### config.mk
export PLATFORM = ihp-sg13g2
export DESIGN_NAME = bram_stream_wr_port_flat
export DESIGN_NICKNAME = d
export VERILOG_FILES = /design/src/rtl/bram_pkg.sv /design/src/rtl/bram_stream_wr_port_if.sv /design/src/rtl/bram_addr_gen.sv /design/src/rtl/bram_stream_wr_port.sv /design/src/flat_wrapper.sv
export SDC_FILE = /design/constraint.sdc
export NUM_CORES = 1
export LEC_CHECK = 0
export BUFFER_PORTS_ARGS = -buffer_cell sg13g2_buf_2
export CELL_PAD_IN_SITES_DETAIL_PLACEMENT = 1
export CELL_PAD_IN_SITES_GLOBAL_PLACEMENT = 2
export CORE_MARGIN = 20
export CORE_UTILIZATION = 35
export CTS_CLUSTER_SIZE = 8
export DETAILED_ROUTE_END_ITERATION = 7
export GPL_TIMING_DRIVEN = 1
export PLACE_DENSITY = 0.78
export SETUP_SLACK_MARGIN = 0.5
export SYNTH_ARGS = -nofsm -noshare
export SYNTH_HDL_FRONTEND = slang
export SYNTH_HIERARCHICAL = 1
export SYNTH_SLANG_ARGS = --single-unit
### constraint.sdc
create_clock -name clk -period 1.8 [get_ports clk]
set_clock_uncertainty 0.15 [all_clocks]
set_input_delay 0.18 -clock clk [delete_from_list [all_inputs] [get_ports clk]]
set_output_delay 0.18 -clock clk [all_outputs]
set_load 0.1 [all_outputs]
### src/rtl/bram_pkg.sv
// -----------------------------------------------------------------------------
// bram_pkg
// Shared definitions for the BRAM stream write port and its read-side sibling.
//   - state_e      : write-port frame FSM states
//   - DEF_W_DATA   : default BRAM data word width
//   - DEF_W_ADDR   : default BRAM address width (frame length is W_ADDR+1 bits)
// -----------------------------------------------------------------------------
package bram_pkg;

    localparam int unsigned DEF_W_DATA = 8;
    localparam int unsigned DEF_W_ADDR = 12;

    typedef enum logic [1:0] {
        S_IDLE  = 2'd0,
        S_WRITE = 2'd1,
        S_DONE  = 2'd2
    } state_e;

endpackage : bram_pkg

### src/rtl/bram_stream_wr_port_if.sv
// -----------------------------------------------------------------------------
// bram_stream_wr_port_if
// Groups the input data stream (valid/ready/data) and the single-port BRAM
// write bus driven by the write port.
//   master : stream source / BRAM model side (drives din_*, observes BRAM bus)
//   slave  : the write port (accepts din_*, drives din_ready and BRAM bus)
// Optional macro BRAM_WR_LAST_CHECK_EN adds the din_last stream qualifier.
// -----------------------------------------------------------------------------
interface bram_stream_wr_port_if #(
    parameter int unsigned W_DATA = 8,
    parameter int unsigned W_ADDR = 12
);
    // Input stream
    logic              din_valid;
    logic              din_ready;
    logic [W_DATA-1:0] din_data;
`ifdef BRAM_WR_LAST_CHECK_EN
    logic              din_last;
`endif

    // BRAM write bus
    logic              en;
    logic              we;
    logic [W_ADDR-1:0] addr;
    logic [W_DATA-1:0] data_o;

`ifdef BRAM_WR_LAST_CHECK_EN
    modport master (
        output din_valid, din_data, din_last,
        input  din_ready, en, we, addr, data_o
    );
    modport slave (
        input  din_valid, din_data, din_last,
        output din_ready, en, we, addr, data_o
    );
`else
    modport master (
        output din_valid, din_data,
        input  din_ready, en, we, addr, data_o
    );
    modport slave (
        input  din_valid, din_data,
        output din_ready, en, we, addr, data_o
    );
`endif

endinterface : bram_stream_wr_port_if

### src/rtl/bram_addr_gen.sv
// -----------------------------------------------------------------------------
// bram_addr_gen
// Frame address generator for the BRAM stream write port.
// Ports:
//   clk, rst   : clock, synchronous active-high reset
//   i_load     : latch i_base/i_len and clear the word counter
//   i_base     : first address of the frame
//   i_len      : frame length in words (W_ADDR+1 bits, 2^W_ADDR allowed)
//   i_inc      : advance by one word (one accepted beat)
//   o_addr     : current write address, base+cnt modulo 2^W_ADDR
//   o_last     : current word is the final one of the frame (cnt == len-1)
// -----------------------------------------------------------------------------
module bram_addr_gen #(
    parameter int unsigned W_ADDR = 12
) (
    input  logic              clk,
    input  logic              rst,
    input  logic              i_load,
    input  logic [W_ADDR-1:0] i_base,
    input  logic [W_ADDR:0]   i_len,
    input  logic              i_inc,
    output logic [W_ADDR-1:0] o_addr,
    output logic              o_last
);

    localparam logic [W_ADDR:0] CNT_ONE = (W_ADDR + 1)'(1);

    logic [W_ADDR-1:0] r_base;
    logic [W_ADDR:0]   r_len;
    logic [W_ADDR:0]   r_cnt;   // one bit wider than addr so a full-memory frame fits

    // NOTE: sequential state uses non-blocking (<=) so every register samples
    // pre-edge values; blocking here would create order-dependent simulation.
    always_ff @(posedge clk) begin
        if (rst) begin
            r_base <= '0;
            r_len  <= '0;
            r_cnt  <= '0;
        end else if (i_load) begin
            r_base <= i_base;
            r_len  <= i_len;
            r_cnt  <= '0;
        end else if (i_inc) begin
            r_cnt  <= r_cnt + CNT_ONE;
        end
    end

    // Dropping the counter MSB gives the modulo-2^W_ADDR wrap for free.
    assign o_addr = r_base + r_cnt[W_ADDR-1:0];

    // With len==0 the compare value is all-ones, which cnt never reaches;
    // the FSM never enters WRITE for such a frame anyway.
    assign o_last = (r_cnt == (r_len - CNT_ONE));

endmodule : bram_addr_gen

### src/rtl/bram_stream_wr_port.sv
// -----------------------------------------------------------------------------
// bram_stream_wr_port
// Writes a frame of i_len words, taken from a valid/ready stream, into a
// single-port BRAM at consecutive addresses from i_base_addr (wrapping modulo
// 2^W_ADDR). Writes are combinational on the accepted beat, so the stream is
// never stalled while a frame is in progress.
// Ports:
//   clk, rst     : clock, synchronous active-high reset
//   i_start      : frame start request, honoured in IDLE only
//   i_base_addr  : first write address, latched on accepted start
//   i_len        : words in frame (0 legal), latched on accepted start
//   bus          : stream in (din_*) and BRAM write bus (en/we/addr/data_o)
//   o_busy       : frame in progress (WRITE or DONE)
//   o_done       : one-cycle pulse at frame end
//   o_err        : (BRAM_WR_LAST_CHECK_EN only) sticky din_last/length mismatch
// Optional macro: BRAM_WR_LAST_CHECK_EN enables din_last checking and o_err.
// -----------------------------------------------------------------------------
module bram_stream_wr_port
    import bram_pkg::*;
#(
    parameter int unsigned W_DATA = DEF_W_DATA,
    parameter int unsigned W_ADDR = DEF_W_ADDR
) (
    input  logic                  clk,
    input  logic                  rst,
    input  logic                  i_start,
    input  logic [W_ADDR-1:0]     i_base_addr,
    input  logic [W_ADDR:0]       i_len,
    bram_stream_wr_port_if.slave  bus,
    output logic                  o_busy,
`ifdef BRAM_WR_LAST_CHECK_EN
    output logic                  o_err,
`endif
    output logic                  o_done
);

    state_e            r_state;
    state_e            w_next;
    logic              w_load;
    logic              w_beat;
    logic              w_last;
    logic              w_frame_end;
    logic [W_ADDR-1:0] w_addr;

    bram_addr_gen #(
        .W_ADDR (W_ADDR)
    ) u_addr_gen (
        .clk    (clk),
        .rst    (rst),
        .i_load (w_load),
        .i_base (i_base_addr),
        .i_len  (i_len),
        .i_inc  (w_beat),
        .o_addr (w_addr),
        .o_last (w_last)
    );

    // ---------------------------------------------------------------------
    // Handshake: ready is a pure state decode, so a beat is just valid in WRITE
    // ---------------------------------------------------------------------
    assign bus.din_ready = (r_state == S_WRITE);
    assign w_beat        = bus.din_valid & bus.din_ready;

`ifdef BRAM_WR_LAST_CHECK_EN
    // An early din_last closes the frame on that beat; the write still happens.
    assign w_frame_end = w_last | bus.din_last;
`else
    assign w_frame_end = w_last;
`endif

    // ---------------------------------------------------------------------
    // FSM state register
    // ---------------------------------------------------------------------
    always_ff @(posedge clk) begin
        if (rst) begin
            r_state <= S_IDLE;
        end else begin
            r_state <= w_next;
        end
    end

    // ---------------------------------------------------------------------
    // FSM next-state logic
    // ---------------------------------------------------------------------
    // NOTE: every signal written here gets a default first; a path that left
    // one unassigned would infer a latch.
    always_comb begin
        w_next = r_state;
        w_load = 1'b0;
        case (r_state)
            S_IDLE: begin
                if (i_start) begin
                    w_load = 1'b1;
                    w_next = (i_len == '0) ? S_DONE : S_WRITE;
                end
            end
            S_WRITE: begin
                if (w_beat && w_frame_end) begin
                    w_next = S_DONE;
                end
            end
            S_DONE: begin
                w_next = S_IDLE;
            end
            default: begin
                w_next = S_IDLE;
            end
        endcase
    end

    // ---------------------------------------------------------------------
    // BRAM bus: zero-latency write on the accepted beat
    // ---------------------------------------------------------------------
    assign bus.en     = w_beat;
    assign bus.we     = w_beat;
    assign bus.addr   = w_addr;
    assign bus.data_o = bus.din_data;   // only meaningful while we=1

    assign o_busy = (r_state != S_IDLE);
    assign o_done = (r_state == S_DONE);

`ifdef BRAM_WR_LAST_CHECK_EN
    // Sticky mismatch flag: din_last must coincide exactly with the final word.
    // Cleared by reset or by the next accepted start.
    logic r_err;

    always_ff @(posedge clk) begin
        if (rst) begin
            r_err <= 1'b0;
        end else if (w_load) begin
            r_err <= 1'b0;
        end else if (w_beat && (bus.din_last != w_last)) begin
            r_err <= 1'b1;
        end
    end

    assign o_err = r_err;
`endif

endmodule : bram_stream_wr_port
### src/flat_wrapper.sv
// flat-port wrapper written by rule: the top's interface ports become plain ports
module bram_stream_wr_port_flat import bram_pkg::*;
#(
    parameter int unsigned W_DATA = DEF_W_DATA,
    parameter int unsigned W_ADDR = DEF_W_ADDR
)
  (clk, rst, i_start, i_base_addr, i_len, o_busy, o_done, bus_din_valid, bus_din_data, bus_din_ready, bus_en, bus_we, bus_addr, bus_data_o);
  bram_stream_wr_port_if #(.W_DATA(W_DATA), .W_ADDR(W_ADDR)) bus_i ();
  input  logic clk;
  input  logic rst;
  input  logic i_start;
  input  logic [W_ADDR-1:0] i_base_addr;
  input  logic [W_ADDR:0] i_len;
  output logic o_busy;
  output logic o_done;
  input wire logic [$bits(bus_i.din_valid)-1:0] bus_din_valid;
  input wire logic [$bits(bus_i.din_data)-1:0] bus_din_data;
  output wire logic [$bits(bus_i.din_ready)-1:0] bus_din_ready;
  output wire logic [$bits(bus_i.en)-1:0] bus_en;
  output wire logic [$bits(bus_i.we)-1:0] bus_we;
  output wire logic [$bits(bus_i.addr)-1:0] bus_addr;
  output wire logic [$bits(bus_i.data_o)-1:0] bus_data_o;
  assign bus_i.din_valid = bus_din_valid;
  assign bus_i.din_data = bus_din_data;
  assign bus_din_ready = bus_i.din_ready;
  assign bus_en = bus_i.en;
  assign bus_we = bus_i.we;
  assign bus_addr = bus_i.addr;
  assign bus_data_o = bus_i.data_o;
  bram_stream_wr_port #(.W_DATA(W_DATA), .W_ADDR(W_ADDR)) u_core (.clk(clk), .rst(rst), .i_start(i_start), .i_base_addr(i_base_addr), .i_len(i_len), .bus(bus_i), .o_busy(o_busy), .o_done(o_done));
endmodule
**Word level (Yosys, flattened, before mapping)**

Cells that the tools add are included.

- Add/sub/neg operators: 3
- Equality and inequality tests: 5
- Multiplexer cells: 6
- Bitwise operators: 1
- Reductions and logical operators: 6

Operators by type and width:

| operator | count |
|---|---|
| $add A13 B1 Y13 const B | 1 |
| $eq A13 B13 Y1 | 1 |
| $logic_not A13 Y1 | 1 |
| $sub A13 B1 Y13 const B | 1 |
| $add A12 B12 Y12 | 1 |
| $mux W2 | 3 |
| $ne A2 B2 Y1 const B | 2 |
| $pmux W2 S2 | 1 |
| $eq A2 B1 Y1 const B | 1 |
| $eq A2 B2 Y1 const B | 1 |
| $logic_not A2 Y1 | 1 |
| $mux W1 | 2 |
| $reduce_and A2 Y1 | 1 |
| $reduce_bool A2 Y1 | 1 |
| $reduce_or A2 Y1 | 1 |
| $and A1 B1 Y1 | 1 |
| $logic_and A1 B1 Y1 | 1 |

- Bits in registers: 40
- Input port bits: 37
- Output and inout bits: 25
- Logic and storage cells: 25

**Depth between registers and ports, before layout**

Gate-level depths: netlist of the first run.

- Depth after elaboration: 5
- Gate-level depth with buffers: 10
- Gate-level depth less buffers: 10

**Cells and area by module**

The synthesis of the first run kept the hierarchy.

Modules (own cells, without submodules):

| module | times used | cells each | area an instance (µm²) | sequential area each (µm²) |
|---|---|---|---|---|
| bram_addr_gen | 1 | 327 | 4733.6 | 1861.6 |
| bram_stream_wr_port | 1 | 31 | 364.7 | 98.0 |

**Least setup slack after synthesis of the first run**

Ideal clock, no wire load.

- Kind: reg-to-reg
- Start point: register u_core.r_state[0]
- End point: register u_core.u_addr_gen.r_cnt[12]
- Setup time: 0.119 ns
- Data arrival time: 2.407 ns
- Data required time: 1.531 ns
- Path slack: -0.876 ns
- Cell stages (with the launch flop): 10
- Path buffers: 0
- Clock period less this slack: 2.676 ns
- Cell sequence: dfrbpq_1 -> nor2b_1 -> and2_1 -> and4_1 -> and3_1 -> and4_1 -> nand3_1 -> nor2_1 -> xnor2_1 -> nor2_1

- Elaborated cells on any way between the ends: 5
- Those cells by class: eq/ne: 1; mux: 1; bitwise: 1; reduce/logical: 2

RTL lines:

| element | RTL line | RTL |
|---|---|---|
| start, declared | bram_stream_wr_port.sv:37 | `state_e r_state;` |
| start signal, assigned | bram_stream_wr_port.sv:78 | `r_state <= w_next;` |
| $eq A2 B1 Y1 | bram_stream_wr_port.sv:61 | `assign bus.din_ready = (r_state == S_WRITE);` |
| via bus_din_ready | flat_wrapper.sv:18 | `output wire logic [$bits(bus_i.din_ready)-1:0] bus_din_ready;` |
| $and A1 B1 Y1 | bram_stream_wr_port.sv:62 | `assign w_beat = bus.din_valid & bus.din_ready;` |
| via bus_en | flat_wrapper.sv:19 | `output wire logic [$bits(bus_i.en)-1:0] bus_en;` |
| end signal, assigned | bram_addr_gen.sv:44 | `r_cnt <= r_cnt + CNT_ONE;` |
| end, declared | bram_addr_gen.sv:30 | `logic [W_ADDR:0] r_cnt;` |

The timed path passes the listed nets, and every way through them passes these cells.
A chain may end at the register's enable or synchronous reset.

**Final worst setup path of the first run**

- Start point: register u_core.u_addr_gen.r_base[0]
- End point: output port bus_addr[11]

- Cells in the longest elaborated chain, start to end: 1

RTL lines:

| element | RTL line | RTL |
|---|---|---|
| start, declared | bram_addr_gen.sv:28 | `logic [W_ADDR-1:0] r_base;` |
| start signal, assigned | bram_addr_gen.sv:40 | `r_base <= i_base;` |
| $add A12 B12 Y12 | bram_addr_gen.sv:49 | `assign o_addr = r_base + r_cnt[W_ADDR-1:0];` |
| end, declared | flat_wrapper.sv:21 | `output wire logic [$bits(bus_i.addr)-1:0] bus_addr;` |

No other way between the ends.

==> results of run 1 <==
==> layout make-up <==
cell class              count  area (sq um)  area share
multi-input cells         278          2850       0.403
flip-flops and latches     40          1970       0.279
repair buffers            138          1720       0.243
tie cells                  40           290      0.0410
clock buffers              15           174      0.0246
inverters                  11          61.7     0.00872
==> final timing paths <==
path	start	to	slack (ns)	depth (start not counted)
setup reg to reg	u_core/u_addr_gen/r_len[0]	u_core/r_state[1]	0.12	9
hold / removal	i_start	u_core/r_state[1]	0.03	3
setup / recovery	u_core/u_addr_gen/r_base[0]	bus_addr[11]	-0.24	10
hold reg to reg	u_core/u_addr_gen/r_len[12]	u_core/u_addr_gen/r_len[12]	0.17	2
==> Yosys cell counts, drive strengths merged, types with 5 or more instances <==
cell | number | share of area
a21oi | 42 | 0.076
and4 | 5 | 0.015
buf | 27 | 0.052
dfrbpq | 40 | 0.38
inv | 11 | 0.012
nand2 | 49 | 0.070
nand2b | 30 | 0.053
nand3 | 11 | 0.020
nand4 | 6 | 0.013
nor2 | 35 | 0.050
nor2b | 9 | 0.016
nor3 | 8 | 0.014
nor4 | 8 | 0.030
o21ai | 9 | 0.016
xnor2 | 31 | 0.088
xor2 | 15 | 0.043
==> logic make-up after synthesis <==
family          count (synthesis)  share of synthesized area
simple gates                  172                      0.302
compound gates                 58                      0.109
xor+xnor                       46                      0.131
flops                          40                      0.384
buf+inv                        38                     0.0641
mux                             2                    0.00712
other cells                     2                    0.00285
==> layer usage <==
metal	wire, um	vias up	share of wire
Metal5	0	-	0
Metal4	141	0	0.013
Metal2	5990	1178	0.55
Metal1	-	1503	-
Metal3	4740	25	0.44
==> repair_timing <==
item / CTS / global route
pin swaps: 18 / 16
setup buffers: 20 / 6
hold buffers: 25 / 2
setup endpoints to repair: 23 / 44
resized for setup: 27 / 20
hold endpoints to repair: 24 / 2
cloned: 0 / 0
==> flip-flops by register name, indices dropped and copies added, names as in the netlist <==
signal and count:
u_core/u_addr_gen/r_len 13, u_core/u_addr_gen/r_base 12, u_core/r_state 2, u_core/u_addr_gen/r_cnt 13
==> where the power goes <==
| part | internal, mW | total [mW] | switching (mW) |
|---|---|---|---|
| sequential | 1.25 | 1.27 | 0.0224 |
| clock | 0.221 | 0.427 | 0.206 |
| combinational | 0.197 | 0.426 | 0.229 |
| total | 1.67 | 2.13 | 0.458 |
==> stage by stage <==
stage | total power, mW | TNS (ns) | setup slack (ns) | utilization | std cells
floorplan | 1.57 | -2.45 | -0.327 | - | 396
global placement | 1.65 | -0.215 | -0.112 | 0.430 | 454
detailed placement | 1.65 | -0.343 | -0.143 | 0.430 | 454
CTS | 2.14 | -0.855 | -0.204 | 0.490 | 514
global route | 2.22 | -2.02 | -0.381 | 0.501 | 522
finish | 2.13 | -0.969 | -0.238 | 0.501 | 522
==> critical path: cells and delay by family, from the launching register on <==
family / cells / cell delay, ns
flops: 1 / 0.19
simple gates: 2 / 0.32
buf+inv: 3 / 0.39
compound gates: 5 / 0.59
==> PnR_summary.wiki, run 1 <==
{| class="wikitable"
! Metric !! Value
|-
| Status || finished with violations
|-
| Violations in the final reports || setup timing
|-
| Type of origin of the critical path || flip-flop
|-
| Element type at the critical path end || output port
|-
| Unrepaired setup endpoints after global routing || yes
|-
| Floorplan Core Area || 14100 sq um
|-
| Post-place instance area || about 6100 sq um
|-
| Most heavily used metal layer in global routing || Metal2
|-
| Horiz. Die Dim || between 150 and 200 um
|-
| Global-route track usage on Metal3 || 0.0893
|-
| Number of global-route vias before repair || ~3000
|-
| Post-synthesis cell count || 358
|-
| Worst min-delay path class || primary input to flip-flop
|-
| Metal2 usage || 0.155
|-
| Sequential-to-total area share from yosys stat || 0.384
|-
| Unique masters post-synth || 29
|-
| Nets || 555
|-
| Clk slew on worst S/H paths || approximately 0.04 ns
|-
| Final setup fails || 6
|-
| Total detailed-routing wirelength || around 11 mm
|-
| Final estimated routing congestion in global placement || 0.540
|-
| Number of rows in the core area || 31
|-
| Total of max-cap violations || 0
|-
| Final worst hold slack || roughly 0.032 ns
|-
| Filler Cell Count || ~1000
|-
| Dominant register cell in the synthesized netlist || dfrbpq_1
|-
| Most numerous cell on the critical path || a22oi_1
|-
| Total power density per cell area || 301 nW/um^2
|-
| Count of pins over their slew limit || 0
|-
| TritonCTS Buffers || 9
|-
| Post-layout instance area || 7070 sq um
|-
| Antenna violation net count after detailed routing || 0
|-
| Depth of the CTS H-tree || 3
|-
| Min Clock Period, post-route || approximately 2 ns
|-
| GR Util Metal4 || 0.000352
|-
| Max Buffers Root-to-Sink || 2
|-
| CTS Root Cell || buf_4
|-
| FF+latch count, synth || 40
|-
| Sink Count || 40
|-
| Wire length of the first global-routing pass || 17.7 mm
|-
| Residual DRC count || 0
|-
| Vias per std cell || slightly above 5
|-
| Total via count after detailed routing || roughly 2700
|-
| Data arrival time at the worst-slack endpoint || 1.71 ns
|-
| Detailed placement HPWL || 8.46 mm
|-
| Full die area || 25800 sq um
|-
| Worst endpoint required time || 1.47 ns
|-
| Share of the cycle needed by the critical path after routing || 1.13
|-
| Leading cell type in the layout, fill and taps excluded || buf_1
|-
| Diode count || 0
|-
| Master of the slowest instance on the critical path || nor4_2
|-
| Max-Slew Margin vs Limit || 0.908
|-
| Wire length per cell after detailed routing || 20.8 um
|-
| Syn. warnings || 5
|-
| Clock Latency Late Sink || 0.23 ns
|-
| Largest stage delay on the critical path || 0.22 ns
|-
| Mean instance size in the synthesized netlist || 14.2 sq um
|-
| Classification of the worst setup path || flip-flop to output port
|-
| Starting density of the core || 0.361
|-
| Layout overhead on the synthesized area || 38.8%
|-
| Share of layout cells above drive strength 1 || 0.197
|-
| Smallest setup slack after layout || -0.238 ns
|-
| Max Clk Rate || 0.491 GHz
|-
| Maximum net fanout on the critical path || 6
|-
| Initial DRC Count || 107
|-
| Largest net degree at the start of global routing || 9
|-
| Slew at the pin closest to its max-slew limit || 0.230 ns
|-
| Netlist area before placement || 5100 sq um
|-
| Tap cell count || 0
|-
| Number of optimization iterations in the first detailed-route pass || 4
|-
| Final hold vios || 0
|-
| Initial antenna violation count || 0
|-
| I/O Buffers || 45
|-
| Leakage power || 431 nW
|-
| Boundary Pins || 62
|-
| Vertical die dimension || between 150 and 200 um
|-
| Number of max-fanout violations in the final report || 0
|-
| Leading cell types in the layout, fill and taps excluded || buf_1, buf_2, nand2_1
|-
| Aggregate global routing overflow || 0
|-
| Global-route total usage across every layer || 0.0591
|-
| Clock tree from TritonCTS || built
|-
| Peak supply drop || 0.00470 V
|-
| Cells along the critical path || a22oi_1 > o21ai_1 > buf_2 > a21oi_2 > a221oi_1 > a22oi_1 > buf_4 > and4_2 > nor4_2 > buf_16
|}
Note: power is estimated with default switching activity, not from simulation.
==> inputs of run 2 (changes only) <==
==> constraint.sdc (replaced) <==
create_clock -name clk -period 1.8 [get_ports clk]
set_clock_uncertainty 0.15 [all_clocks]
set_input_delay 0.45 -clock clk [delete_from_list [all_inputs] [get_ports clk]]
set_output_delay 0.45 -clock clk [all_outputs]
set_load 0.1 [all_outputs]
==> PnR_summary.wiki, run 2 (synthesis results as in run 1) <==
{| class="wikitable"
! Metric !! Value
|-
| Status || finished with violations
|-
| Violations in the final reports || setup timing
|-
| Wire length of the first global-routing pass || 18.2 mm (+3.1%)
|-
| Final worst hold slack || 0.181 ns (+0.149 ns)
|-
| Initial antenna violation count || 0 (unchanged)
|-
| Post-layout instance area || 7290 sq um (+3.0%)
|-
| Count of pins over their slew limit || 0 (unchanged)
|-
| Combinational power share || 0.218 (+0.017)
|-
| Wire length per cell after detailed routing || 21.7 um (+3.9%)
|-
| Most numerous cell on the critical path || buf_1
|-
| Classification of the worst setup path || flip-flop to output port
|-
| I/O Buffers || 45 (unchanged)
|-
| Total power density per cell area || 303 nW/um^2 (+0.73%)
|-
| Diode count || 0 (unchanged)
|-
| Relative contribution of the clock network to total power || 0.205 (+0.004)
|-
| Starting density of the core || 0.361 (unchanged)
|-
| Sequential cell fraction of total power || 0.577 (-0.021)
|-
| Smallest setup slack after layout || -0.556 ns (-0.319 ns)
|-
| Full die area || 25800 sq um (unchanged)
|-
| Master of the slowest instance on the critical path || dfrbpq_2
|-
| Post-place instance area || 6310 sq um (+4.0%)
|-
| Largest stage delay on the critical path || 0.20 ns (-0.02 ns)
|-
| Number of global-route vias before repair || 2972 (+0.27%)
|-
| Boundary Pins || 62 (unchanged)
|-
| Layout Utilization || 0.516 (+0.0150)
|-
| Max-Slew Margin vs Limit || 0.901 (-0.00754)
|-
| Worst min-delay path class || flip-flop to flip-flop
|-
| Worst min-delay path endpoint || u_core/u_addr_gen/r_len[12]
|-
| Maximum net fanout on the critical path || 4 (-2)
|-
| Initial DRC Count || 91 (-15%)
|-
| Global-route total usage across every layer || 0.0609 (+0.00183)
|-
| Max Clk Rate || 0.424 GHz (-14%)
|-
| Layout overhead on the synthesized area || 42.9%
|-
| Number of max-fanout violations in the final report || 0 (unchanged)
|-
| Peak supply drop || 0.00359 V (-24%)
|-
| Clock Latency Late Sink || 0.24 ns (about the same)
|-
| Largest net degree at the start of global routing || 9 (unchanged)
|-
| Leading cell type in the layout, fill and taps excluded || buf_1
|-
| Total via count after detailed routing || 2758 (+1.9%)
|-
| Max Buffers Root-to-Sink || 2 (unchanged)
|-
| Kind of cell with the highest combined delay on the critical path || buffers and inverters
|-
| Element type at the critical path end || output port
|-
| Detailed placement HPWL || 8.83 mm (+4.4%)
|-
| Cells along the critical path || a22oi_1 > o21ai_1 > buf_2 > a21oi_2 > a221oi_1 > buf_1 > buf_1 > buf_1 > buf_1 > buf_1 > nand2_2 > xnor2_1 > buf_16
|-
| Aggregate global routing overflow || 0 (unchanged)
|-
| Number of rows in the core area || 31 (unchanged)
|-
| Horiz. Die Dim || 161 um (unchanged)
|-
| Worst endpoint required time || 1.20 ns (-0.27 ns)
|-
| Number of optimization iterations in the first detailed-route pass || 4 (unchanged)
|-
| Setup TNS || -3.48 ns (-2.51 ns)
|-
| Largest registers in the final layout || u_core/u_addr_gen/r_cnt (13), u_core/u_addr_gen/r_len (13), u_core/u_addr_gen/r_base (12)
|-
| Total detailed-routing wirelength || 11.6 mm (+6.5%)
|-
| Min Clock Period, post-route || 2.36 ns (+0.319 ns)
|-
| Share of the cycle needed by the critical path after routing || 1.31 (+0.177)
|-
| Floorplan Core Area || 14100 sq um (unchanged)
|-
| Final hold vios || 0 (unchanged)
|-
| Critical register-to-register path startpoint || u_core/u_addr_gen/r_cnt[1]
|-
| Cells on Worst Hold Path || 2 (-1)
|-
| Register-to-register path setup slack || 0.07 ns (-0.05 ns)
|-
| Vias per std cell || 5.16 (-0.55%)
|-
| Leading cell types in the layout, fill and taps excluded || buf_1, buf_2, nand2_1
|-
| Sink Count || 40 (unchanged)
|-
| Residual DRC count || 0 (unchanged)
|-
| Unrepaired setup endpoints after global routing || yes
|-
| Vertical die dimension || 161 um (unchanged)
|-
| Length in cells of the worst reg-to-reg path || 11 (+2)
|-
| Internal power summed over all cells || 1.71 mW (+2.4%)
|-
| Type of origin of the critical path || flip-flop
|-
| Final estimated routing congestion in global placement || 0.535 (-0.91%)
|-
| TritonCTS Buffers || 9 (unchanged)
|-
| Total net switching power || 0.498 mW (+8.7%)
|-
| Data arrival time at the worst-slack endpoint || 1.76 ns (+0.05 ns)
|-
| Clk slew on worst S/H paths || 0.05 ns (about the same)
|-
| Final setup fails || 8 (+2)
|-
| Filler Cell Count || 1008 (-1.4%)
|-
| Depth of the CTS H-tree || 3 (unchanged)
|-
| Buffers and inverters on the worst path || 7 (+4)
|-
| Antenna violation net count after detailed routing || 0 (unchanged)
|-
| Total of max-cap violations || 0 (unchanged)
|-
| Source of the worst hold timing path || u_core/u_addr_gen/r_len[12]
|-
| Clock tree from TritonCTS || built
|-
| Slew at the pin closest to its max-slew limit || 0.249 ns (+0.0189 ns)
|-
| Worst reg2reg path endpoint || u_core/r_state[1]
|-
| Switching power share of the total || 0.226 (+0.0102)
|-
| Nets || 567 (+2.2%)
|-
| Leakage power || 421 nW (-2.4%)
|-
| First element of the critical path || u_core/u_addr_gen/r_cnt[1]
|-
| Share of layout cells above drive strength 1 || 0.237 (+0.0401)
|-
| Tap cell count || 0 (unchanged)
|-
| CTS Root Cell || buf_4
|}
run 2: changes by cell type in the layout (fill, tap and decap cells not counted), sizes merged:
cell,before,now
dlygate4sd3,27,0
buf,126,166
run 2: metrics by stage:
stage	power [mW]	std cells	worst slack [ns]
2_1_floorplan	1.58	396	-0.575
3_3_place_gp	1.66	477	-0.288
3_5_place_dp	1.67	477	-0.325
4_1_cts	2.21	521	-0.516
5_1_grt	2.29	535	-0.698
6_report	2.21	535	-0.556
run 2: how the worst max path moves through the flow:
stage                        end  slack (ns)  depth (start not counted)
floorplan           bus_addr[11]       -0.58                          9
global placement    bus_addr[11]       -0.29                         10
detailed placement  bus_addr[10]       -0.33                         10
CTS                 bus_addr[10]       -0.52                         10
global route         bus_addr[8]       -0.70                         12
finish               bus_addr[8]       -0.56                         13
run 2: worst reg2reg max path, stage by stage (launching register included):
cell and delay, ns:
dfrbpq_2 0.19, buf_1 0.07, buf_2 0.07, buf_2 0.09, xor2_1 0.13, nor2_1 0.13, a22oi_1 0.14, nor4_2 0.17
nand2_1 0.08, a221oi_1 0.15, nand4_1 0.14, o21ai_1 0.07
run 2: timing repair:
| action | CTS | global route |
|---|---|---|
| hold buffers | 0 | 0 |
| pin swaps | 24 | 29 |
| endpoints found under the setup margin | 41 | 35 |
| endpoints found under the hold margin | 0 | 0 |
| setup buffers | 28 | 14 |
| resized for setup | 67 | 16 |
run 2: layout make-up:
cell class	instances	area (sq um)	share of cell area
multi-input cells	278	2920	0.401
flip-flops and latches	40	1970	0.271
repair buffers	150	1860	0.255
clock buffers	16	181	0.0249
tie cells	40	290	0.0398
inverters	11	61.7	0.00847
run 2: metal layers:
metal,up-vias,global-route usage,routed length [um]
Metal1,1522,-,-
Metal2,1224,0.157,6700
Metal3,12,0.0939,4860
Metal4,0,0.000527,34
Metal5,-,0,0
run 2: power by group through the flow:
stage | logic (mW) | clock network [mW] | registers (mW)
after floorplan | 0.295 | 0 | 1.28
after global placement | 0.373 | 0 | 1.29
after detailed placement | 0.381 | 0 | 1.29
after CTS | 0.471 | 0.464 | 1.27
after global routing | 0.519 | 0.494 | 1.27
final | 0.481 | 0.452 | 1.27
==> inputs of run 3 (changes only) <==
--- a/constraint.sdc
+++ b/constraint.sdc
@@ -4,2 +4,2 @@
 set_output_delay 0.45 -clock clk [all_outputs]
-set_load 0.1 [all_outputs]
+set_load 0.05 [all_outputs]
==> PnR_summary.wiki, run 3 (synthesis results as in run 1) <==
{| class="wikitable"
! Metric !! Value
|-
| Metal2 layer wirelength in the final routing || 6.49 mm (-3.0%)
|-
| Clock Latency Late Sink || 0.24 ns (about the same)
|-
| Wire length of the first global-routing pass || 18.2 mm (unchanged)
|-
| Smallest setup slack after layout || -0.471 ns (+0.0850 ns)
|-
| Capture point of the worst path || bus_addr[10]
|-
| Unrepaired setup endpoints after global routing || yes
|-
| Detailed placement HPWL || 8.83 mm (about the same)
|-
| Layout overhead on the synthesized area || 38.2%
|-
| Share of the cycle needed by the critical path after routing || 1.26 (-0.0472)
|-
| Global-route total usage across every layer || 0.0607 (-0.000268)
|-
| Violations in the final reports || setup timing
|-
| Cell Count, Final, Fillers Out || 532 (-0.56%)
|-
| I/O Buffers || 45 (unchanged)
|-
| Final hold vios || 0 (unchanged)
|-
| Count of pins over their slew limit || 0 (unchanged)
|-
| Final estimated routing congestion in global placement || 0.532 (-0.58%)
|-
| Number of global-route vias before repair || 2988 (+0.54%)
|-
| Total via count after detailed routing || 2726 (-1.2%)
|-
| Switching power share of the total || 0.212 (-0.0135)
|-
| Antenna violation net count after detailed routing || 0 (unchanged)
|-
| Full die area || 25800 sq um (unchanged)
|-
| Internal power summed over all cells || 1.69 mW (-1.1%)
|-
| Aggregate global routing overflow || 0 (unchanged)
|-
| Register-to-register path setup slack || 0.05 ns (-0.02 ns)
|-
| Clock tree from TritonCTS || built
|-
| Leakage power || 430 nW (+2.1%)
|-
| Post-layout instance area || 7050 sq um (-3.3%)
|-
| Largest net degree at the start of global routing || 9 (unchanged)
|-
| Final setup fails || 8 (unchanged)
|-
| Max-Slew Margin vs Limit || 0.905 (+0.00388)
|-
| Inst Count DP || 483 (+1.3%)
|-
| Residual DRC count || 0 (unchanged)
|-
| Data arrival time at the worst-slack endpoint || 1.67 ns (-0.09 ns)
|-
| Peak supply drop || 0.00923 V (+160%)
|-
| Critical register-to-register path startpoint || u_core/u_addr_gen/r_len[0]
|-
| Boundary Pins || 62 (unchanged)
|-
| Max Buffers Root-to-Sink || 2 (unchanged)
|-
| Max Clk Rate || 0.440 GHz (+3.7%)
|-
| TritonCTS Buffers || 9 (unchanged)
|-
| Min Clock Period, post-route || 2.27 ns (-0.0850 ns)
|-
| Total of hold buffers inserted after clock tree synthesis || 0 (unchanged)
|-
| Diode count || 0 (unchanged)
|-
| Status || finished with violations
|-
| Starting density of the core || 0.361 (unchanged)
|-
| Length in cells of the worst reg-to-reg path || 11 (unchanged)
|-
| Clk slew on worst S/H paths || 0.05 ns (about the same)
|-
| Number of max-fanout violations in the final report || 0 (unchanged)
|-
| Worst reg2reg path endpoint || u_core/r_state[1]
|-
| Combinational power share || 0.194 (-0.024)
|-
| Maximum net fanout on the critical path || 6 (+2)
|-
| Initial DRC Count || 76 (-16%)
|-
| Setup TNS || -2.51 ns (+0.961 ns)
|-
| Number of optimization iterations in the first detailed-route pass || 4 (unchanged)
|-
| Total of max-cap violations || 0 (unchanged)
|-
| Nets || 564 (-0.53%)
|-
| Classification of the worst setup path || flip-flop to output port
|-
| Amount of wire on Metal3 after detailed routing || 4.88 mm (+0.47%)
|-
| Number of rows in the core area || 31 (unchanged)
|-
| Type of origin of the critical path || flip-flop
|-
| First element of the critical path || u_core/u_addr_gen/r_cnt[1]
|-
| Worst endpoint required time || 1.20 ns (about the same)
|-
| Sink Count || 40 (unchanged)
|-
| Leading cell type in the layout, fill and taps excluded || buf_1
|-
| Largest registers in the final layout || u_core/u_addr_gen/r_cnt (13), u_core/u_addr_gen/r_len (13), u_core/u_addr_gen/r_base (12)
|-
| Metal4 wirelength from detailed routing || 139 um (+310%)
|-
| Sequential cell fraction of total power || 0.593 (+0.016)
|-
| Share of layout cells above drive strength 1 || 0.246 (+0.00886)
|-
| Floorplan Core Area || 14100 sq um (unchanged)
|-
| Depth of the CTS H-tree || 3 (unchanged)
|-
| Relative contribution of the clock network to total power || 0.213 (+0.008)
|-
| Element type at the critical path end || output port
|-
| Total power density per cell area || 304 nW/um^2 (+0.54%)
|-
| CTS Root Cell || buf_4
|-
| Layout Utilization || 0.499 (-0.0170)
|-
| Vias per std cell || 5.12 (-0.60%)
|-
| Vertical die dimension || 161 um (unchanged)
|-
| Wire length per cell after detailed routing || 21.6 um (about the same)
|-
| Source of the worst hold timing path || u_core/u_addr_gen/r_len[4]
|-
| Leading cell types in the layout, fill and taps excluded || buf_1, buf_2, nand2_1
|-
| Slew at the pin closest to its max-slew limit || 0.239 ns (-0.00972 ns)
|-
| Tap cell count || 0 (unchanged)
|-
| Horiz. Die Dim || 161 um (unchanged)
|-
| Total net switching power || 0.455 mW (-8.6%)
|-
| Post-place instance area || 6050 sq um (-4.2%)
|-
| Initial antenna violation count || 0 (unchanged)
|-
| Total detailed-routing wirelength || 11.5 mm (-0.66%)
|-
| Worst min-delay path class || flip-flop to flip-flop
|}
==> run 3: cell types whose count changed in the layout (fill, tap and decap cells not counted), sizes merged <==
cell,previous run,this run
buf,166,163
==> run 3: metrics by stage <==
step	total power [mW]	hold WS, ns	worst slack (ns)
CTS	2.12	0.184	-0.434
global placement	1.58	0.159	-0.138
detailed placement	1.59	0.170	-0.198
floorplan	1.51	0.140	-0.280
finish	2.14	0.180	-0.471
global route	2.24	0.201	-0.599
==> run 3: worst min path at each step <==
stage,endpoint,slack (ns),cells past startpoint
floorplan,u_core/u_addr_gen/r_len[12],0.14,2
global placement,u_core/u_addr_gen/r_len[12],0.16,2
detailed placement,u_core/u_addr_gen/r_len[12],0.17,2
CTS,u_core/u_addr_gen/r_len[12],0.18,2
global route,u_core/u_addr_gen/r_len[12],0.20,2
finish,u_core/u_addr_gen/r_len[4],0.18,2
==> run 3: repair_timing <==
item	CTS	global route
pin swaps	20	28
resized for setup	59	42
endpoints found under the setup margin	26	45
setup buffers	19	14
==> run 3: layout make-up <==
class | count | area (sq um)
multi-input combinational | 278 | 2910
fill | 1036 | 7070
inverter | 11 | 61.7
tie | 40 | 290
sequential | 40 | 1970
timing repair buffer | 147 | 1630
clock buffer | 16 | 181
==> run 3: critical path, stage by stage, from the launching register on <==
cell	delay, ns
dfrbpq_2	0.20
a22oi_1	0.09
o21ai_1	0.10
buf_2	0.12
a21oi_2	0.06
buf_2	0.08
o21ai_1	0.11
a22oi_1	0.10
buf_2	0.13
buf_1	0.08
and3_1	0.08
nor4_2	0.15
buf_8	0.13
==> run 3: power by group through the flow <==
stage / clock network (mW) / registers [mW] / logic [mW]
final: 0.457 / 1.27 / 0.417
after global routing: 0.513 / 1.27 / 0.454
after CTS: 0.475 / 1.27 / 0.370
after detailed placement: 0 / 1.29 / 0.307
after global placement: 0 / 1.29 / 0.299
after floorplan: 0 / 1.28 / 0.231
==> run 3: metal layers <==
layer,share of wire,track usage
Metal2,0.56,0.153
Metal3,0.42,0.0961
Metal4,0.012,0.000352
Metal5,0,0
